The PDK used here is ASAP7 with modified .lib files: the timing, capacitance and power values were changed, while the .lef, .gds and wire RC files are unchanged. All results below are for the modified .lib, and differ from what the original PDK gives.

<file path="src/rtl/mult_share_arbiter_if.sv">
// mult_share_arbiter_if: requester, shared-multiplier and response signals of
// mult_share_arbiter. The slave modport is the arbiter's view; the master modport is
// the view of the environment (requesters, multiplier and response consumer).
interface mult_share_arbiter_if #(
    parameter int unsigned NREQ = 4,
    parameter int unsigned IDW  = 2
);
    // Requester side: one valid/ready pair per requester, operands packed 16 bits each
    logic [NREQ-1:0]      req_valid;
    logic [16*NREQ-1:0]   req_a;
    logic [16*NREQ-1:0]   req_b;
    logic [NREQ-1:0]      req_ready;

    // Shared combinational multiplier
    logic [15:0]          mul_a;
    logic [15:0]          mul_b;
    logic [32:0]          mul_p;

    // Response channel
    logic                 rsp_valid;
    logic                 rsp_ready;
    logic [32:0]          rsp_prod;
    logic [IDW-1:0]       rsp_id;

    logic                 busy;

    modport slave (
        input  req_valid, req_a, req_b, mul_p, rsp_ready,
        output req_ready, mul_a, mul_b, rsp_valid, rsp_prod, rsp_id, busy
    );

    modport master (
        output req_valid, req_a, req_b, mul_p, rsp_ready,
        input  req_ready, mul_a, mul_b, rsp_valid, rsp_prod, rsp_id, busy
    );
endinterface

</file>
<file path="src/rtl/mult_share_arbiter.sv">
// mult_share_arbiter: round-robin arbiter/sequencer sharing one combinational 16x16
// unsigned multiplier among NREQ requesters. The granted operands are registered onto
// the multiplier, the product is captured after MUL_LAT settle cycles and returned with
// the requester index over a valid/ready response channel.
// Optional feature macro: MULT_SHARE_ZERO_SKIP_EN -- a zero operand returns a zero
// product one cycle after acceptance instead of waiting MUL_LAT cycles.
module mult_share_arbiter #(
    parameter int unsigned NREQ    = 4,
    parameter int unsigned MUL_LAT = 2,
    parameter int unsigned IDW     = 2
) (
    input logic                 clk,
    input logic                 rst,
    mult_share_arbiter_if.slave bus
);

`ifdef MULT_SHARE_ZERO_SKIP_EN
    localparam bit ZeroSkipEn = 1'b1;
`else
    localparam bit ZeroSkipEn = 1'b0;
`endif

    localparam logic [3:0]     LatInit  = 4'(MUL_LAT);
    // Pointer starts at the last requester so requester 0 has first priority
    localparam logic [IDW-1:0] LastInit = IDW'(NREQ - 1);

    typedef enum logic [1:0] {
        StIdle,
        StWait,
        StResp
    } state_e;

    state_e          state_q, state_d;
    logic [IDW-1:0]  last_q, last_d;
    logic [IDW-1:0]  id_q, id_d;
    logic [3:0]      cnt_q, cnt_d;
    logic            zero_q, zero_d;
    logic [15:0]     mul_a_q, mul_a_d;
    logic [15:0]     mul_b_q, mul_b_d;
    logic            rsp_valid_q, rsp_valid_d;
    logic [32:0]     rsp_prod_q, rsp_prod_d;
    logic [IDW-1:0]  rsp_id_q, rsp_id_d;

    logic            any_req;
    logic [IDW-1:0]  win_idx;
    logic [NREQ-1:0] grant;
    logic            accept;
    logic [15:0]     sel_a;
    logic [15:0]     sel_b;
    logic            sel_zero;

    // Round-robin search: first valid requester upward from last+1, wrapping at NREQ
    always_comb begin
        logic [IDW:0] idx;
        idx     = '0;
        any_req = 1'b0;
        win_idx = '0;
        for (int k = 0; k < int'(NREQ); k++) begin
            idx = {1'b0, last_q} + (IDW+1)'(k + 1);
            if (idx >= (IDW+1)'(NREQ)) begin
                idx = idx - (IDW+1)'(NREQ);
            end
            if (!any_req && bus.req_valid[idx[IDW-1:0]]) begin
                any_req = 1'b1;
                win_idx = idx[IDW-1:0];
            end
        end
    end

    // One-hot grant to the winner, only while idle and not held in reset
    always_comb begin
        grant = '0;
        if (state_q == StIdle && any_req && !rst) begin
            grant[win_idx] = 1'b1;
        end
    end

    assign accept   = |(grant & bus.req_valid);
    assign sel_a    = bus.req_a[16*win_idx +: 16];
    assign sel_b    = bus.req_b[16*win_idx +: 16];
    assign sel_zero = (sel_a == 16'd0) || (sel_b == 16'd0);

    // Next-state and datapath updates for the IDLE -> WAIT -> RESP sequence
    always_comb begin
        state_d     = state_q;
        last_d      = last_q;
        id_d        = id_q;
        cnt_d       = cnt_q;
        zero_d      = zero_q;
        mul_a_d     = mul_a_q;
        mul_b_d     = mul_b_q;
        rsp_valid_d = rsp_valid_q;
        rsp_prod_d  = rsp_prod_q;
        rsp_id_d    = rsp_id_q;

        case (state_q)
            StIdle: begin
                if (accept) begin
                    mul_a_d = sel_a;
                    mul_b_d = sel_b;
                    id_d    = win_idx;
                    last_d  = win_idx;
                    state_d = StWait;
                    // A zero operand needs no settling: one WAIT cycle, forced zero product
                    if (ZeroSkipEn && sel_zero) begin
                        cnt_d  = 4'd1;
                        zero_d = 1'b1;
                    end else begin
                        cnt_d  = LatInit;
                        zero_d = 1'b0;
                    end
                end
            end
            StWait: begin
                cnt_d = cnt_q - 4'd1;
                if (cnt_q == 4'd1) begin
                    rsp_prod_d  = zero_q ? 33'd0 : bus.mul_p;
                    rsp_id_d    = id_q;
                    rsp_valid_d = 1'b1;
                    state_d     = StResp;
                end
            end
            StResp: begin
                if (bus.rsp_ready) begin
                    rsp_valid_d = 1'b0;
                    state_d     = StIdle;
                end
            end
            default: begin
                state_d = StIdle;
            end
        endcase
    end

    // State and datapath registers with synchronous reset
    always_ff @(posedge clk) begin
        if (rst) begin
            state_q     <= StIdle;
            last_q      <= LastInit;
            id_q        <= '0;
            cnt_q       <= '0;
            zero_q      <= 1'b0;
            mul_a_q     <= '0;
            mul_b_q     <= '0;
            rsp_valid_q <= 1'b0;
            rsp_prod_q  <= '0;
            rsp_id_q    <= '0;
        end else begin
            state_q     <= state_d;
            last_q      <= last_d;
            id_q        <= id_d;
            cnt_q       <= cnt_d;
            zero_q      <= zero_d;
            mul_a_q     <= mul_a_d;
            mul_b_q     <= mul_b_d;
            rsp_valid_q <= rsp_valid_d;
            rsp_prod_q  <= rsp_prod_d;
            rsp_id_q    <= rsp_id_d;
        end
    end

    assign bus.req_ready = grant;
    assign bus.mul_a     = mul_a_q;
    assign bus.mul_b     = mul_b_q;
    assign bus.rsp_valid = rsp_valid_q;
    assign bus.rsp_prod  = rsp_prod_q;
    assign bus.rsp_id    = rsp_id_q;
    assign bus.busy      = (state_q != StIdle);

endmodule
</file>
<file path="src/flat_wrapper.sv">
// flat-port wrapper written by rule: the top's interface ports become plain ports
module mult_share_arbiter_flat 
#(
    parameter int unsigned NREQ    = 4,
    parameter int unsigned MUL_LAT = 2,
    parameter int unsigned IDW     = 2
)
  (clk, rst, bus_req_valid, bus_req_a, bus_req_b, bus_mul_p, bus_rsp_ready, bus_req_ready, bus_mul_a, bus_mul_b, bus_rsp_valid, bus_rsp_prod, bus_rsp_id, bus_busy);
  mult_share_arbiter_if #(.NREQ(NREQ), .IDW(IDW)) bus_i ();
  input logic clk;
  input logic rst;
  input wire logic [$bits(bus_i.req_valid)-1:0] bus_req_valid;
  input wire logic [$bits(bus_i.req_a)-1:0] bus_req_a;
  input wire logic [$bits(bus_i.req_b)-1:0] bus_req_b;
  input wire logic [$bits(bus_i.mul_p)-1:0] bus_mul_p;
  input wire logic [$bits(bus_i.rsp_ready)-1:0] bus_rsp_ready;
  output wire logic [$bits(bus_i.req_ready)-1:0] bus_req_ready;
  output wire logic [$bits(bus_i.mul_a)-1:0] bus_mul_a;
  output wire logic [$bits(bus_i.mul_b)-1:0] bus_mul_b;
  output wire logic [$bits(bus_i.rsp_valid)-1:0] bus_rsp_valid;
  output wire logic [$bits(bus_i.rsp_prod)-1:0] bus_rsp_prod;
  output wire logic [$bits(bus_i.rsp_id)-1:0] bus_rsp_id;
  output wire logic [$bits(bus_i.busy)-1:0] bus_busy;
  assign bus_i.req_valid = bus_req_valid;
  assign bus_i.req_a = bus_req_a;
  assign bus_i.req_b = bus_req_b;
  assign bus_i.mul_p = bus_mul_p;
  assign bus_i.rsp_ready = bus_rsp_ready;
  assign bus_req_ready = bus_i.req_ready;
  assign bus_mul_a = bus_i.mul_a;
  assign bus_mul_b = bus_i.mul_b;
  assign bus_rsp_valid = bus_i.rsp_valid;
  assign bus_rsp_prod = bus_i.rsp_prod;
  assign bus_rsp_id = bus_i.rsp_id;
  assign bus_busy = bus_i.busy;
  mult_share_arbiter #(.NREQ(NREQ), .MUL_LAT(MUL_LAT), .IDW(IDW)) u_core (.clk(clk), .rst(rst), .bus(bus_i));
endmodule
</file>
<file path="config.mk">
export PLATFORM = asap7
export DESIGN_NAME = mult_share_arbiter_flat
export DESIGN_NICKNAME = d
export VERILOG_FILES = /design/src/rtl/mult_share_arbiter_if.sv /design/src/rtl/mult_share_arbiter.sv /design/src/flat_wrapper.sv
export SDC_FILE = /design/constraint.sdc
export NUM_CORES = 1
export LEC_CHECK = 0
export ABC_AREA = 1
export BC_NLDM_LIB_FILES = /design/modified/asap7sc7p5t_AO_RVT_FF_nldm_211120.lib /design/modified/asap7sc7p5t_INVBUF_RVT_FF_nldm_220122.lib /design/modified/asap7sc7p5t_OA_RVT_FF_nldm_211120.lib /design/modified/asap7sc7p5t_SIMPLE_RVT_FF_nldm_211120.lib /design/modified/asap7sc7p5t_SEQ_RVT_FF_nldm_220123.lib
export BUFFER_PORTS_ARGS = -buffer_cell BUFx2_ASAP7_75t_R
export CORE_MARGIN = 1
export CORE_UTILIZATION = 40
export CORNER = BC
export CTS_CLUSTER_SIZE = 10
export DETAILED_ROUTE_END_ITERATION = 7
export GPL_TIMING_DRIVEN = 0
export PLACE_DENSITY = 0.73
export SYNTH_ARGS = -nofsm -noshare
export SYNTH_HDL_FRONTEND = slang
export SYNTH_SLANG_ARGS = --single-unit
export TNS_END_PERCENT = 5
</file>
<file path="constraint.sdc">
# times in ps, capacitances in fF
create_clock -name clk -period 220 [get_ports clk]
set_input_delay 22 -clock clk [delete_from_list [all_inputs] [get_ports clk]]
set_output_delay 22 -clock clk [all_outputs]
set_load 2 [all_outputs]
</file>
<file path="asap7_excerpts/config.mk">
# From asap7/config.mk (excerpt)
# The design's config.mk overrides what is set with ?=.
export DONT_USE_CELLS          = *x1p*_ASAP7* *xp*_ASAP7*
export DONT_USE_CELLS          += SDF* ICG*
export IO_PLACER_H             ?= M4
export IO_PLACER_V             ?= M5
export PLACE_DENSITY ?= 0.60
export MIN_ROUTING_LAYER       ?= M2
export MIN_CLK_ROUTING_LAYER   ?= M4
export MAX_ROUTING_LAYER       ?= M7
</file>
<file path="asap7_excerpts/tech.lef">
# From asap7/lef/asap7_tech_1x_201209.lef (excerpt)
LAYER M1
  TYPE ROUTING ;
  DIRECTION VERTICAL ;
  PITCH 0.036 ;
  WIDTH 0.018 ;
END M1
LAYER M2
  TYPE ROUTING ;
  DIRECTION HORIZONTAL ;
  WIDTH 0.018 ;
  PITCH 0.045 0.036 ;
END M2
LAYER M3
  TYPE ROUTING ;
  DIRECTION VERTICAL ;
  PITCH 0.036 ;
  WIDTH 0.018 ;
END M3
LAYER M4
  TYPE ROUTING ;
  DIRECTION HORIZONTAL ;
  PITCH 0.048 ;
  WIDTH 0.024 ;
END M4
LAYER M5
  TYPE ROUTING ;
  DIRECTION VERTICAL ;
  PITCH 0.048 ;
  WIDTH 0.024 ;
END M5
LAYER M6
  TYPE ROUTING ;
  DIRECTION HORIZONTAL ;
  PITCH 0.064 ;
  WIDTH 0.032 ;
END M6
LAYER M7
  TYPE ROUTING ;
  DIRECTION VERTICAL ;
  PITCH 0.064 ;
  WIDTH 0.032 ;
  TYPE ROUTING ;
  DIRECTION VERTICAL ;
END M7
# From asap7/lef/asap7sc7p5t_28_R_1x_220121a.lef (excerpt)
SITE asap7sc7p5t
  CLASS CORE ;
  SIZE 0.054 BY 0.270 ;
END asap7sc7p5t
</file>
<file path="asap7_excerpts/setRC.tcl">
# From asap7/setRC.tcl (excerpt)
# kohm/um and fF/um, for estimates until the routed wires are extracted.
set_layer_rc -layer M2 -resistance 4.62311E-02 -capacitance 1.84542E-01
set_layer_rc -layer M3 -resistance 3.63251E-02 -capacitance 1.53955E-01
set_layer_rc -layer M4 -resistance 2.03083E-02 -capacitance 1.89434E-01
set_layer_rc -layer M5 -resistance 1.93005E-02 -capacitance 1.71593E-01
set_layer_rc -layer M6 -resistance 1.18619E-02 -capacitance 1.76146E-01
set_layer_rc -layer M7 -resistance 1.25311E-02 -capacitance 1.47030E-01
set_wire_rc -signal -resistance 3.23151E-02 -capacitance 1.73323E-01
set_wire_rc -clock -resistance 5.13971E-02 -capacitance 1.44549E-01
</file>
<file path="asap7_excerpts/modified/cells.lib">
/* modified .lib: these are not the original PDK's values */
/* An excerpt, not the whole library; the values are the modified ones that the flow read. It holds,
   for a selection of cell families, the type with the most instances after synthesis of run 1. Some
   cells of the worst setup path after layout of run 1 are included. Delay tables are given for some
   arcs of that path, cut to the rows and columns near its slews and loads. The other tables are
   samples, cut to their first index points. All files have the units and conditions of the first.
   Other cells, attributes and tables are omitted. */
/* /design/modified/asap7sc7p5t_AO_RVT_FF_nldm_211120.lib (modified) */
library (asap7sc7p5t_AO_RVT_FF_nldm_211120) {
  delay_model : table_lookup;
  capacitive_load_unit (1,ff);
  leakage_power_unit : "1pW";
  time_unit : "1ps";
  voltage_unit : "1V";
  nom_voltage : 0.77;
  lu_table_template (delay_template_7x7_x1) {
    variable_1 : input_net_transition;
    variable_2 : total_output_net_capacitance;
  }
  cell (AOI21x1_ASAP7_75t_R) {
    area : 0.11664;
    leakage_power () {
      value : 46.0518;
    }
    pin (Y) {
      direction : output;
      function : "(!A1 * !B) + (!A2 * !B)";
      timing () {
        related_pin : "A1";
        timing_sense : negative_unate;
        timing_type : combinational;
        cell_rise (delay_template_7x7_x1) {
          index_1 ("5, 10");
          index_2 ("0.36, 0.72, 1.44");
          values ( \
            "5.07292, 5.95371, 7.63194", \
            "5.8721, 6.85127, 8.55856" \
          );
        }
      }
    }
    pin (A1) {
      direction : input;
      capacitance : 1.61173;
      rise_capacitance : 1.59026;
      fall_capacitance : 1.61173;
    }
    pin (A2) {
      direction : input;
      capacitance : 1.4167;
      rise_capacitance : 1.41549;
      fall_capacitance : 1.4167;
    }
    pin (B) {
      direction : input;
      capacitance : 1.61411;
      rise_capacitance : 1.61411;
      fall_capacitance : 1.61087;
    }
  }
}
/* /design/modified/asap7sc7p5t_INVBUF_RVT_FF_nldm_220122.lib (modified) */
library (asap7sc7p5t_INVBUF_RVT_FF_nldm_211120) {
  lu_table_template (delay_template_7x7_x1) {
    variable_1 : input_net_transition;
    variable_2 : total_output_net_capacitance;
  }
  cell (BUFx2_ASAP7_75t_R) {
    area : 0.0729;
    leakage_power () {
      value : 79.1505;
    }
    pin (Y) {
      direction : output;
      function : "A";
    }
    pin (A) {
      direction : input;
      capacitance : 0.69245;
      rise_capacitance : 0.69245;
      fall_capacitance : 0.692047;
    }
  }
  cell (BUFx3_ASAP7_75t_R) {
    area : 0.08748;
    pin (Y) {
      direction : output;
      function : "A";
      timing () {
        related_pin : "A";
        timing_sense : positive_unate;
        timing_type : combinational;
        cell_rise (delay_template_7x7_x1) {
          index_1 ("10, 20, 40");
          index_2 ("1.44, 2.88");
          values ( \
            "11.9463, 13.4476", \
            "14.4012, 15.9205", \
            "17.6513, 19.2269" \
          );
        }
      }
    }
    pin (A) {
      direction : input;
      capacitance : 0.832216;
      rise_capacitance : 0.832039;
      fall_capacitance : 0.832216;
    }
  }
  cell (INVx1_ASAP7_75t_R) {
    area : 0.04374;
    leakage_power () {
      value : 17.9389;
    }
    pin (Y) {
      direction : output;
      function : "!A";
    }
    pin (A) {
      direction : input;
      capacitance : 0.779436;
      rise_capacitance : 0.779393;
      fall_capacitance : 0.779436;
    }
  }
  cell (INVx3_ASAP7_75t_R) {
    area : 0.0729;
    pin (Y) {
      direction : output;
      function : "!A";
      timing () {
        related_pin : "A";
        timing_sense : negative_unate;
        timing_type : combinational;
        cell_rise (delay_template_7x7_x1) {
          index_1 ("20, 40");
          index_2 ("1.44, 2.88, 5.76");
          values ( \
            "8.95622, 11.7437, 16.1509", \
            "11.8695, 15.6996, 21.6302" \
          );
        }
      }
    }
    pin (A) {
      direction : input;
      capacitance : 2.23377;
      rise_capacitance : 2.23288;
      fall_capacitance : 2.23377;
    }
  }
}
/* /design/modified/asap7sc7p5t_OA_RVT_FF_nldm_211120.lib (modified) */
library (asap7sc7p5t_OA_RVT_FF_nldm_211120) {
  lu_table_template (delay_template_7x7_x1) {
    variable_1 : input_net_transition;
    variable_2 : total_output_net_capacitance;
  }
  power_lut_template (power_template_7x7_x1) {
    variable_1 : input_transition_time;
    variable_2 : total_output_net_capacitance;
  }
  cell (OAI21x1_ASAP7_75t_R) {
    area : 0.11664;
    leakage_power () {
      value : 70.5124;
    }
    pin (Y) {
      direction : output;
      function : "(!A1 * !A2) + (!B)";
      timing () {
        related_pin : "A2";
        timing_sense : negative_unate;
        timing_type : combinational;
        cell_rise (delay_template_7x7_x1) {
          index_1 ("5, 10, 20");
          index_2 ("5.76, 11.52");
          values ( \
            "14.3681, 24.5892", \
            "15.2278, 25.4638", \
            "16.9311, 27.1672" \
          );
        }
      }
      internal_power () {
        related_pin : "B";
        when : "(!A1 * A2)";
        rise_power (power_template_7x7_x1) {
          index_1 ("5, 10");
          index_2 ("0.72, 1.44");
          values ( \
            "0.331765, 0.33818", \
            "0.324079, 0.32795" \
          );
        }
      }
    }
    pin (A1) {
      direction : input;
      capacitance : 1.20203;
      rise_capacitance : 1.20203;
      fall_capacitance : 1.18817;
    }
    pin (A2) {
      direction : input;
      capacitance : 1.04655;
      rise_capacitance : 1.04528;
      fall_capacitance : 1.04655;
    }
    pin (B) {
      direction : input;
      capacitance : 1.33752;
      rise_capacitance : 1.33692;
      fall_capacitance : 1.33752;
    }
  }
}
/* /design/modified/asap7sc7p5t_SIMPLE_RVT_FF_nldm_211120.lib (modified) */
library (asap7sc7p5t_SIMPLE_RVT_FF_nldm_250407) {
  lu_table_template (delay_template_7x7) {
    variable_1 : input_net_transition;
    variable_2 : total_output_net_capacitance;
  }
  power_lut_template (power_template_7x7) {
    variable_1 : input_transition_time;
    variable_2 : total_output_net_capacitance;
  }
  cell (AND3x1_ASAP7_75t_R) {
    area : 0.08748;
    cell_leakage_power : 41.9135;
    leakage_power () {
      value : 41.9135;
    }
    pin (Y) {
      direction : output;
      function : "(A * B * C)";
      timing () {
        related_pin : "A";
        timing_sense : positive_unate;
        timing_type : combinational;
        cell_rise (delay_template_7x7) {
          index_1 ("5, 10");
          index_2 ("0.72, 1.44");
          values ( \
            "18.5999, 21.6229", \
            "20.0827, 23.0889" \
          );
        }
      }
    }
    pin (A) {
      direction : input;
      capacitance : 0.823186;
      rise_capacitance : 0.822052;
      fall_capacitance : 0.823186;
    }
    pin (B) {
      direction : input;
      capacitance : 0.771683;
      rise_capacitance : 0.771683;
      fall_capacitance : 0.757608;
    }
    pin (C) {
      direction : input;
      capacitance : 0.813225;
      rise_capacitance : 0.813225;
      fall_capacitance : 0.798182;
    }
  }
  cell (NAND2x1_ASAP7_75t_R) {
    area : 0.08748;
    cell_leakage_power : 41.623;
    leakage_power () {
      value : 41.623;
    }
    pin (Y) {
      direction : output;
      function : "(!A) + (!B)";
      timing () {
        related_pin : "B";
        timing_sense : negative_unate;
        timing_type : combinational;
        cell_fall (delay_template_7x7) {
          index_1 ("10, 20");
          index_2 ("1.44, 2.88");
          values ( \
            "9.09294, 12.505", \
            "11.2533, 15.6209" \
          );
        }
      }
    }
    pin (A) {
      direction : input;
      capacitance : 1.14372;
      rise_capacitance : 1.14372;
      fall_capacitance : 1.10803;
    }
    pin (B) {
      direction : input;
      capacitance : 1.14538;
      rise_capacitance : 1.14368;
      fall_capacitance : 1.14538;
    }
  }
  cell (NOR2x1_ASAP7_75t_R) {
    area : 0.08748;
    cell_leakage_power : 24.7714;
    leakage_power () {
      value : 24.7714;
    }
    pin (Y) {
      direction : output;
      function : "(!A * !B)";
      internal_power () {
        related_pin : "B";
        rise_power (power_template_7x7) {
          index_1 ("5, 10");
          index_2 ("0.72, 1.44");
          values ( \
            "0.646882, 0.661832", \
            "0.630261, 0.642659" \
          );
        }
      }
    }
    pin (A) {
      direction : input;
      capacitance : 1.06765;
      rise_capacitance : 1.0317;
      fall_capacitance : 1.06765;
    }
    pin (B) {
      direction : input;
      capacitance : 1.08211;
      rise_capacitance : 1.08211;
      fall_capacitance : 1.08019;
    }
  }
  cell (NOR2x2_ASAP7_75t_R) {
    area : 0.1458;
    pin (Y) {
      direction : output;
      function : "(!A * !B)";
      timing () {
        related_pin : "B";
        timing_sense : negative_unate;
        timing_type : combinational;
        cell_fall (delay_template_7x7) {
          index_1 ("10, 20, 40");
          index_2 ("2.88, 5.76");
          values ( \
            "7.90059, 10.9321", \
            "9.93558, 13.5422", \
            "12.5991, 17.3143" \
          );
        }
      }
    }
    pin (A) {
      direction : input;
      capacitance : 2.06614;
      rise_capacitance : 1.998;
      fall_capacitance : 2.06614;
    }
    pin (B) {
      direction : input;
      capacitance : 2.18205;
      rise_capacitance : 2.18205;
      fall_capacitance : 2.17791;
    }
  }
  cell (OR4x1_ASAP7_75t_R) {
    area : 0.10206;
    cell_leakage_power : 39.6083;
    leakage_power () {
      value : 39.6083;
    }
    pin (Y) {
      direction : output;
      function : "(A) + (B) + (C) + (D)";
      timing () {
        related_pin : "A";
        timing_sense : positive_unate;
        timing_type : combinational;
        cell_rise (delay_template_7x7) {
          index_1 ("5, 10, 20");
          index_2 ("0.72, 1.44");
          values ( \
            "10.1698, 12.2696", \
            "11.6229, 13.7252", \
            "13.6259, 15.7701" \
          );
        }
      }
    }
    pin (A) {
      direction : input;
      capacitance : 0.610945;
      rise_capacitance : 0.610945;
      fall_capacitance : 0.609503;
    }
    pin (B) {
      direction : input;
      capacitance : 0.57069;
      rise_capacitance : 0.559994;
      fall_capacitance : 0.57069;
    }
    pin (C) {
      direction : input;
      capacitance : 0.569471;
      rise_capacitance : 0.557689;
      fall_capacitance : 0.569471;
    }
    pin (D) {
      direction : input;
      capacitance : 0.586312;
      rise_capacitance : 0.573503;
      fall_capacitance : 0.586312;
    }
  }
  cell (XNOR2x2_ASAP7_75t_R) {
    area : 0.16038;
    cell_leakage_power : 163.627;
    leakage_power () {
      value : 163.627;
    }
    pin (Y) {
      direction : output;
      function : "(A * B) + (!A * !B)";
      timing () {
        related_pin : "A";
        timing_sense : non_unate;
        timing_type : combinational;
        cell_rise (delay_template_7x7) {
          index_1 ("5, 10, 20");
          index_2 ("1.44, 2.88, 5.76");
          values ( \
            "23.6382, 26.2231, 30.8638", \
            "24.9554, 27.5464, 32.1824", \
            "27.2607, 29.8484, 34.4964" \
          );
        }
      }
    }
    pin (A) {
      direction : input;
      capacitance : 1.43938;
      rise_capacitance : 1.43085;
      fall_capacitance : 1.43938;
    }
    pin (B) {
      direction : input;
      capacitance : 1.34907;
      rise_capacitance : 1.34907;
      fall_capacitance : 1.22123;
    }
  }
}
/* /design/modified/asap7sc7p5t_SEQ_RVT_FF_nldm_220123.lib (modified) */
library (asap7sc7p5t_SEQ_RVT_FF_nldm_220123) {
  lu_table_template (delay_template_7x7) {
    variable_1 : input_net_transition;
    variable_2 : total_output_net_capacitance;
  }
  power_lut_template (passive_power_template_7x1) {
    variable_1 : input_transition_time;
  }
  cell (DFFHQNx1_ASAP7_75t_R) {
    area : 0.2916;
    leakage_power () {
      value : 146.177;
    }
    pin (QN) {
      direction : output;
      function : "IQN";
    }
    pin (CLK) {
      direction : input;
      capacitance : 0.673393;
      rise_capacitance : 0.667509;
      fall_capacitance : 0.673393;
      internal_power () {
        when : "(!D * !QN)";
        fall_power (passive_power_template_7x1) {
          index_1 ("5, 10");
          values ( \
            "0.715339, 0.709565" \
          );
        }
      }
    }
    pin (D) {
      direction : input;
      capacitance : 0.801542;
      rise_capacitance : 0.801542;
      fall_capacitance : 0.79884;
    }
    ff (IQN,IQNN) {
      clocked_on : "CLK";
      next_state : "!D";
    }
  }
  cell (DFFHQNx2_ASAP7_75t_R) {
    area : 0.30618;
    pin (QN) {
      direction : output;
      function : "IQN";
      timing () {
        related_pin : "CLK";
        timing_sense : non_unate;
        timing_type : rising_edge;
        cell_fall (delay_template_7x7) {
          index_1 ("10, 20, 40, 80");
          index_2 ("1.44, 2.88, 5.76");
          values ( \
            "37.723, 41.4389, 47.3757", \
            "40.2111, 43.9264, 49.8625", \
            "43.8103, 47.5227, 53.4551", \
            "48.5161, 52.2323, 58.1733" \
          );
        }
      }
    }
    pin (CLK) {
      direction : input;
      capacitance : 0.673327;
      rise_capacitance : 0.667465;
      fall_capacitance : 0.673327;
    }
    pin (D) {
      direction : input;
      capacitance : 0.801803;
      rise_capacitance : 0.801803;
      fall_capacitance : 0.799067;
    }
    ff (IQN,IQNN) {
      clocked_on : "CLK";
      next_state : "!D";
    }
  }
}
</file>
Results with the modified .lib:
* Word level (Yosys, flattened, before mapping)
Cells that the tools add are included.
** Cells by class
- Multiplexer cells :: 32
- Equal/unequal tests :: 6
- Reduce and logical (&&, ||, !) cells :: 20
- Shift-type cells :: 2
- Bitwise logic cells :: 1
- $lt $le $gt $ge :: 10
- $add $sub $neg :: 9
** Operators by type and width (count)
- $shiftx 64x7->16 :: 2
- $mux 2 :: 11
- $lt 2x3->1 const B :: 5
- $ge 3x3->1 const B :: 4
- $mux 1 :: 11
- $bmux 1 s2 :: 4
- $mux 4 :: 2
- $pmux 4 s2 :: 1
- $sub 2x1->2 const B :: 4
- $add 2x2->3 const B :: 2
- $logic_and 1x1->1 :: 6
- $pmux 2 s3 :: 1
- $reduce_and 2->1 :: 3
- $reduce_and 3->1 :: 2
- $reduce_bool 2->1 :: 3
- $and 4x4->4 :: 1
- $eq 4x1->1 const B :: 1
- $logic_not 1->1 :: 4
- $ne 2x1->1 const B :: 2
- $reduce_or 4->1 :: 1
- $sub 4x1->4 const B :: 1
- $add 2x1->3 const B :: 1
- $add 2x3->3 const B :: 1
- $demux 1 s2 :: 1
- other kinds (6) :: 6
** Word-level totals
- Output and inout bits :: 73
- Word-level logic and storage cells :: 89
- Input port bits :: 168
- Register bits :: 78

* Logic depth before layout (Yosys ltp)
Gate-level depths: netlist of run 1.
- Depth after elaboration :: 24
- Depth in mapped cells :: 13
- Depth with buffers taken out :: 11

* Worst setup path after synthesis of run 1
OpenSTA, ideal clock, no wires.
- Path type :: reg2out
- From :: reg u_core.last_q[0]
- To :: out bus_req_ready[1]
- Data required time :: 198.0 ps
- Arrival time :: 208.1 ps
- Stages on the path, launching flop included :: 12
- Path buffers :: 1
- Path slack :: -10.1 ps
- Path through :: DFFHQNx1 > INVx3 > BUFx6f > NOR2x2 > NOR2x1 > NOR2x1 > NOR2x1 > NAND2x1 > OAI21x1 > NOR2x2 > NAND2x2 > NOR2x1
** Between the ends
- Word-level cells in the longest chain between the ends :: 20
- Elaborated cells on any way between the ends :: 46
- Classes of those cells :: add/sub: 8; order compare: 6; mux: 23; reduce/logical: 9
** RTL lines
- start, declared :: line mult_share_arbiter.sv:34 : logic [IDW-1:0] last_q, last_d;
- start signal, assigned :: line mult_share_arbiter.sv:139 : last_q <= LastInit;
- start signal, assigned :: line mult_share_arbiter.sv:150 : last_q <= last_d;
- $add 2x1->3 :: line mult_share_arbiter.sv:59 : idx = {1'b0, last_q} + (IDW+1)'(k + 1);
- $ge 3x3->1 / $sub 2x1->2 (equally long branches) :: line mult_share_arbiter.sv:60, mult_share_arbiter.sv:61
- $mux 2 :: line mult_share_arbiter.sv:60 : if (idx >= (IDW+1)'(NREQ)) begin
- $bmux 1 s2 :: line mult_share_arbiter.sv:63 : if (!any_req && bus.req_valid[idx[IDW-1:0]]) begin
- $mux 1 (implied by the code) :: line mult_share_arbiter.sv:63
- $mux 1 :: line mult_share_arbiter.sv:63
- $logic_not 1->1 :: line mult_share_arbiter.sv:63
- $logic_and 1x1->1 :: line mult_share_arbiter.sv:63
- [... 4 more ...]
- $logic_not 1->1 :: line mult_share_arbiter.sv:63
- $logic_and 1x1->1 :: line mult_share_arbiter.sv:63
- $mux 2 :: line mult_share_arbiter.sv:63
- $lt 2x3->1 (implied by the code) / $ge 2x1->1 (equally long branches) :: line mult_share_arbiter.sv:74 : grant[win_idx] = 1'b1;
- $logic_and 1x1->1 (implied by the code) :: line mult_share_arbiter.sv:74
- $mux 1 (implied by the code) :: line mult_share_arbiter.sv:74
- $demux 1 s2 :: line mult_share_arbiter.sv:74
- $mux 4 * :: line mult_share_arbiter.sv:73 : if (state_q == StIdle && any_req && !rst) begin
- end, declared :: line flat_wrapper.sv:17 : output wire logic [$bits(bus_i.req_ready)-1:0] bus_req_ready;
Mark *: on every way between the ends. The rest lies on a longest branch, timed or not. The select of a mux whose other input is x is not followed.

* Final worst setup path of run 1
- From :: reg u_core.last_q[0]
- To :: out bus_req_ready[3]
The elaborated chain is that of the path after synthesis.

* Use of the excerpt's cells after synthesis of run 1
** Cells by type
- INVx1 :: count 143, total area 6.255 sq um
- OAI21x1 :: count 130, total area 15.163 sq um
- DFFHQNx1 :: count 78, total area 22.745 sq um
- NOR2x1 :: count 74, total area 6.474 sq um
- BUFx2 :: count 37, total area 2.697 sq um
- OR4x1 :: count 34, total area 3.470 sq um
- NAND2x1 :: count 28, total area 2.449 sq um
- AOI21x1 :: count 26, total area 3.033 sq um
- NOR2x2 :: count 8, total area 1.166 sq um
- AND3x1 :: count 4, total area 0.350 sq um
- BUFx3 :: count 3, total area 0.262 sq um
- INVx3 :: count 3, total area 0.219 sq um
- XNOR2x2 :: count 1, total area 0.160 sq um
- other types (11) :: count 110, total area 12.583 sq um
- all cells :: count 679, total area 77.026 sq um

* Cell delays on the worst setup path of the routed design of run 1
With extracted wires. A load is pins plus wire; the timer also models wire resistance, so a delay can differ from the table's value at that load.
** Launch
- Path type :: reg2out
- Clock arrival at the launching flip-flop :: 46.4 ps
** Arc by arc
- DFFHQNx2 :: pins CLK->QN, edge in and out rise->fall, wire delay to the input 0.0 ps, slew at the input 24.1 ps, fanout 3, load capacitance 5.14 fF, cell delay 49.1 ps
- INVx3 :: pins A->Y, edge in and out fall->rise, wire delay to the input 0.5 ps, slew at the input 25.6 ps, fanout 3, load capacitance 3.74 fF, cell delay 14.2 ps
- BUFx6f :: pins A->Y, edge in and out rise->rise, wire delay to the input 0.2 ps, slew at the input 17.7 ps, fanout 7, load capacitance 9.48 fF, cell delay 16.2 ps
- NOR2x2 :: pins B->Y, edge in and out rise->fall, wire delay to the input 1.2 ps, slew at the input 13.0 ps, fanout 4, load capacitance 3.92 fF, cell delay 9.6 ps
- NOR2x1 :: pins B->Y, edge in and out fall->rise, wire delay to the input 0.3 ps, slew at the input 13.3 ps, fanout 1, load capacitance 1.12 fF, cell delay 7.9 ps
- NOR2x1 :: pins A->Y, edge in and out rise->fall, wire delay to the input 0.1 ps, slew at the input 10.0 ps, fanout 2, load capacitance 2.76 fF, cell delay 11.5 ps
- NOR2x1 :: pins A->Y, edge in and out fall->rise, wire delay to the input 0.2 ps, slew at the input 15.9 ps, fanout 1, load capacitance 1.20 fF, cell delay 9.0 ps
- NAND2x1 :: pins B->Y, edge in and out rise->fall, wire delay to the input 0.1 ps, slew at the input 10.6 ps, fanout 2, load capacitance 2.37 fF, cell delay 11.3 ps
- OAI21x1 :: pins A2->Y, edge in and out fall->rise, wire delay to the input 0.3 ps, slew at the input 18.1 ps, fanout 5, load capacitance 8.55 fF, cell delay 21.2 ps
- BUFx3 :: pins A->Y, edge in and out rise->rise, wire delay to the input 0.7 ps, slew at the input 39.6 ps, fanout 2, load capacitance 2.02 fF, cell delay 18.1 ps
- AND3x1 :: pins A->Y, edge in and out rise->rise, wire delay to the input 0.3 ps, slew at the input 7.8 ps, fanout 1, load capacitance 0.89 fF, cell delay 20.1 ps
- BUFx3 :: pins A->Y, edge in and out rise->rise, wire delay to the input 0.1 ps, slew at the input 11.8 ps, fanout 1, load capacitance 2.76 fF, cell delay 13.6 ps
** End of the path
- Arrival time :: 252.6 ps
- Data required time :: 198.0 ps
- Path slack :: -54.6 ps

Results with the modified .lib:
==> results of run 1 <==
power breakdown:
part           switching, W  internal, W  total (W)  leakage (nW)
Combinational       0.00199      0.00108    0.00306          42.0
Sequential        0.0000739     0.000796   0.000870          12.3
Clock              0.000307     0.000160   0.000466          1.45
Total               0.00237      0.00203    0.00440          55.7
worst reg2reg max path, stage by stage, from the launching register on:
cell and delay (ps):
DFFHQNx2 49, BUFx2 25, NOR2x1 15, NOR2x2 13, BUFx3 14, NOR2x1 6, OAI21x1 6, NOR2x1 10
OAI21x1 17, NOR2x2 13, BUFx3 19, BUFx6f 20, OAI21x1 10, NOR2x1 8, OA21x2 11
per-layer routing:
layer	routed length, um	track usage	part of all wire	vias up
M7	0	0	0	-
M3	1114	0.2340	0.47	516
M6	0	0	0	0
M5	194	0.05397	0.082	0
M2	792	0.2460	0.33	3850
M4	264	0.03454	0.11	168
M1	-	-	-	3085
through the flow:
step	hold slack [ps]	total power [W]	std cells	util	area [um^2]
6_report	1.211	0.004399	1220	0.6096	116.0
5_1_grt	-0.1760	0.004564	1220	0.6096	116.0
4_1_cts	0.1002	0.004281	1201	0.5995	114.1
3_5_place_dp	31.93	0.003557	1021	0.5122	97.50
3_3_place_gp	31.86	0.003544	1021	0.5122	97.50
2_1_floorplan	17.16	0.003086	679	-	77.03
repair_timing:
action	CTS	global route
endpoints found under the hold margin	34	10
cloned	1	0
hold buffers	143	10
gates resized for setup	30	11
endpoints found under the setup margin	41	45
pin swaps	35	15
setup buffers	20	9
sequential cells by signal (all words and copies together), names as in the netlist:
name,count
u_core.bus.rsp_prod,33
u_core.id_q,2
u_core.bus.mul_b,16
u_core.cnt_q,4
u_core.last_q,2
u_core.bus.mul_a,16
u_core.state_q,2
u_core.bus.rsp_id,2
u_core.bus.rsp_valid,1
cell families (layout without fill, tap and decap cells):
logic type,after synthesis,after routing,share of synthesized area
AOI/OAI and AO/OA,254,254,0.3793
and+or+nand+nor,152,152,0.1876
buffers and inverters,194,633,0.1357
xor gates and xnor gates,1,1,0.002082
DFF,78,78,0.2953
cells in the mapped netlist:
cell type  count
AND2x2         1
AND3x1         4
AO21x1        18
AOI21x1       26
BUFx2         37
BUFx3          3
BUFx4f         2
BUFx6f         5
DFFHQNx1      78
INVx1        143
INVx2          1
INVx3          3
NAND2x1       28
NAND2x2        2
NOR2x1        74
NOR2x2         8
NOR3x1         1
OA211x2       36
OA21x2        35
OA31x2         5
OAI21x1      130
OAI22x1        4
OR4x1         34
XNOR2x2        1
layout make-up:
class,count,area share
Multi-Input combinational cell,407,0.3825
Timing Repair Buffer,423,0.2714
Sequential cell,78,0.1961
Inverter,147,0.05679
Buffer,47,0.03882
Tap cell,102,0.02563
Clock inverter,6,0.01709
Clock buffer,10,0.01168
how the worst max path moves through the flow:
stage | start | end | slack (ps) | depth (start not counted)
after floorplan | u_core.last_q[0] | bus_req_ready[1] | -10 | 11
after global placement | u_core.last_q[0] | bus_req_ready[1] | -44 | 12
after detailed placement | u_core.last_q[0] | bus_req_ready[1] | -44 | 12
after CTS | u_core.last_q[0] | bus_req_ready[0] | -58 | 11
after global routing | u_core.last_q[0] | bus_req_ready[3] | -64 | 11
final | u_core.last_q[0] | bus_req_ready[3] | -55 | 11
==> flow_summary_export.csv, run 1 <==
group,metric,value,unit
run_status,status,"finished with violations",
run_status,violations,"negative setup slack",
setup_path,rr_endpoint,"u_core.bus.mul_a[14]",
synthesis,synth-seq-cells,78,
floorplan,initial_core_util,0.4046,
synthesis,netlist_area,77.03,um^2
hold_path,whs_path_depth,6,
setup_path,cpMaxStageDelayCell,"DFFHQNx2",
clock_tree,cts-root-buf,"BUFx4",
final_layout,multi_input_area,44.38,um^2
clock_tree,cts_tree,"built",
drt,routed_via_density,6.245,
clock_tree,clkTransAtPathRegs,24,ps
synthesis,yosys.area.top_type,"DFFHQNx1",
final_layout,final_common_cell,"BUFx2",
floorplan,io_pins,241,
synthesis,ys_seq_area_frac,0.2953,
timing,report.final.setup_viol,32,
clock_tree,numCtsBuffers,9,
final_layout,final_nets,1281,
final_layout,drive_above_1_share,0.5286,
setup_path,critPathTopFamily,"simple AND/OR/NAND/NOR gates",
synthesis,synthTopCellsByArea,"DFFHQNx1 30%, OAI21x1 20%, NOR2x1 8.4%",
setup_path,crit_path_start_kind,"flop",
drt,route.detailed.wl_per_inst,1.939,um
drt,drc,0,
setup_path,cp_common_cell,"NOR2x1",
timing,slew_headroom,0.7532,
grt,track_usage,0.1163,
grt,gr-total-overflow,0,
timing,rsz0062_at_grt,"true",
setup_path,max_stage_delay,49,ps
synthesis,ys_types,24,
floorplan,die_area,252.0,um^2
setup_path,cp.arrival,253,ps
timing,fin_skew,3.663,ps
synthesis,yosysWarnings,1,
final_layout,diodes,0,
timing,drv_slew,0,
setup_path,r2r-start,"u_core.last_q[0]",
run,drv_cap,0,
grt,grt_pass1_wl,3691,um
timing,timing.fmax,3642,MHz
hold_path,holdCritPathClass,"in2reg",
synthesis,synth.avg_cell_area,0.1134,um^2
floorplan,dieWidth,15.88,um
clock_tree,cts_buffer_depth,2,
final_layout,final-seq-area,22.76,um^2
hold_path,hp-start,"bus_req_a[45]",
floorplan,core-area,190.4,um^2
place,port_buffers,240,
setup_path,crit_buf_inv,4,
drt,drt_pass1_iterations,4,
setup_path,path_max_fanout,7,
floorplan,row_count,51,
timing,post-route-min-period,274.6,ps
setup_path,worstPathRequired,198,ps
final_layout,fillers,930,
pwr,p_leak,55.71,nW
clock_tree,htree_levels,3,
drt,vias,7619,
drt,routed_wl,2365,um
setup_path,critical_path_class,"reg2out",
place,place_congestion,0.5657,
drt,drtAntennaViolNets,0,
timing,fin_crit_sh,1.248,
timing,fin_setup_tns,-503.9,ps
setup_path,worstPathCellList,"INVx3, BUFx6f, NOR2x2, NOR2x1, NOR2x1, NOR2x1, NAND2x1, OAI21x1, BUFx3, AND3x1, BUFx3",
timing,setup_ws,-54.61,ps
setup_path,r2r_slack,-20,ps
drt,first_iter_violations,126,
final_layout,area_delta_synth_final,50.65,%
clock_tree,cts.sink_count,78,
pwr,power_density,37910,nW/um^2
final_layout,layout_common_cells,"421 x BUFx2, 140 x INVx1, 130 x OAI21x1",
hold_path,holdPathEnd,"u_core.bus.mul_a[13]",
clock_tree,clock_latency,47,ps
grt,grt_max_degree,18,
setup_path,ff2ff_path_depth,14,
floorplan,dieHeight,15.88,um
synthesis,synthCells,679,
timing,finalHoldViolCount,0,
synthesis,synth_nets,847,
place,dp_hpwl,1685,um
pwr,irDropWorstVdd,9987,uV
grt,first_global_vias,7620,
setup_path,cp-end-kind,"output pin",
timing,tightestPinTransition,78.97,ps
place,post-place-ws,-43.98,ps
synthesis,yosysTopAreaCellShare,0.2953,
Note: power is estimated with default switching activity, not from simulation.
==> inputs of run 2 (changes only) <==
--- a/config.mk
+++ b/config.mk
@@ -15,6 +15,7 @@
 export DETAILED_ROUTE_END_ITERATION = 7
 export GPL_TIMING_DRIVEN = 0
 export PLACE_DENSITY = 0.73
+export RECOVER_POWER = 100
 export SYNTH_ARGS = -nofsm -noshare
 export SYNTH_HDL_FRONTEND = slang
 export SYNTH_SLANG_ARGS = --single-unit
Results with the modified .lib:
==> run 2 against run 1 <==
The flow still finishes with violations (negative setup slack). Register-to-register slack is essentially flat. Clock-buffer cell count did not move. First-iteration DRC count did not move. Critical path depth did not move. Sequential power hardly changed. Die area is the same. Global-route usage unchanged. Utilization about the same. Final cell count is the same. Highest routed layer unchanged.
==> flow_summary_export.csv, run 2 (synthesis results as in run 1) <==
group,metric,value,unit
setup_path,worstPathRequired,198,ps
setup_path,critPathTopFamily,"simple AND/OR/NAND/NOR gates",
drt,routed_via_density,6.245,
grt,track_usage,0.1163,
pwr,irDropWorstVdd,9987,uV
final_layout,largest_register_ffs,33,
pwr,fin_total_pwr,0.004399,W
place,dpl_cell_area,97.50,um^2
final_layout,multi_input_area,44.38,um^2
setup_path,cp_common_cell,"NOR2x1",
pwr,power_density,37910,nW/um^2
final_layout,layout_common_cells,"421 x BUFx2, 141 x INVx1, 130 x OAI21x1",
setup_path,cp.arrival,253,ps
grt,gr-total-overflow,0,
drt,vias,7619,
final_layout,final-seq-area,22.76,um^2
floorplan,die_area,252.0,um^2
clock_tree,numCtsBuffers,9,
timing,tightestPinTransition,78.97,ps
floorplan,dieHeight,15.88,um
run_status,violations,"negative setup slack",
drt,route.detailed.wl_per_inst,1.939,um
timing,slew_headroom,0.7532,
setup_path,crit_path_start_kind,"flop",
timing,finalHoldViolCount,0,
setup_path,path_max_fanout,7,
run_status,status,"finished with violations",
setup_path,ff2ff_path_depth,14,
hold_path,holdPathEnd,"u_core.bus.mul_a[13]",
final_layout,diodes,0,
timing,timing.fmax,3642,MHz
timing,drv_slew,0,
floorplan,row_count,51,
setup_path,cpMaxStageDelayCell,"DFFHQNx2",
grt,grt_max_degree,18,
hold_path,hp-start,"bus_req_a[45]",
drt,drtAntennaViolNets,0,
floorplan,io_pins,241,
drt,drt_pass1_iterations,4,
timing,post-route-min-period,274.6,ps
timing,fin_crit_sh,1.248,
clock_tree,cts_tree,"built",
setup_path,rr_endpoint,"u_core.bus.mul_a[14]",
run,drv_cap,0,
setup_path,cp-end-kind,"output pin",
grt,first_global_vias,7620,
setup_path,r2r_slack,-20,ps
clock_tree,clkTransAtPathRegs,24,ps
floorplan,initial_core_util,0.4046,
setup_path,worstPathCellList,"INVx3, BUFx6f, NOR2x2, NOR2x1, NOR2x1, NOR2x1, NAND2x1, OAI21x1, BUFx3, AND3x1, BUFx3",
hold_path,whs_path_depth,6,
timing,report.final.setup_viol,32,
place,port_buffers,240,
setup_path,critical_path_class,"reg2out",
pwr,p_leak,55.70,nW
final_layout,fin_area,116.0,um^2
floorplan,dieWidth,15.88,um
timing,fin_skew,3.663,ps
drt,first_iter_violations,126,
timing,setup_ws,-54.61,ps
clock_tree,cts_buffer_depth,2,
place,dp_hpwl,1685,um
place,place_congestion,0.5657,
drt,drc,0,
final_layout,fillers,931,
final_layout,final_nets,1281,
grt,grt_pass1_wl,3691,um
clock_tree,cts.sink_count,78,
final_layout,final_common_cell,"BUFx2",
setup_path,crit_buf_inv,4,
clock_tree,htree_levels,3,
setup_path,r2r-start,"u_core.last_q[0]",
clock_tree,clock_latency,47,ps
drt,routed_wl,2365,um
setup_path,max_stage_delay,49,ps
clock_tree,cts-root-buf,"BUFx4",
final_layout,area_delta_synth_final,50.63,%
floorplan,core-area,190.4,um^2
timing,rsz0062_at_grt,"true",
final_layout,drive_above_1_share,0.5277,
hold_path,holdCritPathClass,"in2reg",
run 2: area by class of cell:
type,instances,share of cell area
plain buffers,47,0.03883
flip-flops and latches,78,0.1962
multi-input cells,407,0.3825
inverters,147,0.05667
well taps,102,0.02563
repair buffers,423,0.2714
clock buffers,10,0.01169
clock inverters,6,0.01709
run 2: stage by stage:
stage                     hold slack [ps]  utilization  setup TNS [ps]  worst slack, ps  instances
after floorplan                     17.16            -          -199.5           -10.13        679
after global placement              31.86       0.5122           -1231           -43.67       1021
after detailed placement            31.93       0.5122           -1194           -43.98       1021
after CTS                          0.1002       0.5995          -527.3           -57.57       1201
after global routing              -0.1760       0.6095          -832.9           -64.46       1220
final                               1.211       0.6095          -503.7           -54.61       1220
run 2: routing by layer:
metal / global-route usage / wire length [um]
M7: 0 / 0
M2: 0.2460 / 792
M6: 0 / 0
M3: 0.2340 / 1114
M4: 0.03454 / 264
M5: 0.05397 / 194
run 2: worst min-delay path: cells and delay by family:
kind,cells,cell delay [ps]
AO/OA/AOI/OAI,4,22
buffers and inverters,2,16
run 2: timing repair:
action | 4_1_cts | 5_1_grt
hold buffers | 143 | 10
endpoints found under the hold margin | 34 | 10
setup buffers | 20 | 9
gates resized for setup | 30 | 11
setup endpoints to repair | 41 | 45
gates cloned | 1 | 0
pin swaps | 35 | 15
run 2: how the worst max path moves through the flow:
stage / slack, ps / cells past startpoint / start / endpoint
finish: -55 / 11 / u_core.last_q[0] / bus_req_ready[3]
global placement: -44 / 12 / u_core.last_q[0] / bus_req_ready[1]
global route: -64 / 11 / u_core.last_q[0] / bus_req_ready[3]
CTS: -58 / 11 / u_core.last_q[0] / bus_req_ready[0]
floorplan: -10 / 11 / u_core.last_q[0] / bus_req_ready[1]
detailed placement: -44 / 12 / u_core.last_q[0] / bus_req_ready[1]
run 2: power by group:
group | internal [W] | total (W) | switching, W
Sequential | 0.000796 | 0.000870 | 0.0000738
Clock | 0.000160 | 0.000466 | 0.000307
Combinational | 0.00108 | 0.00306 | 0.00199
Total | 0.00203 | 0.00440 | 0.00237
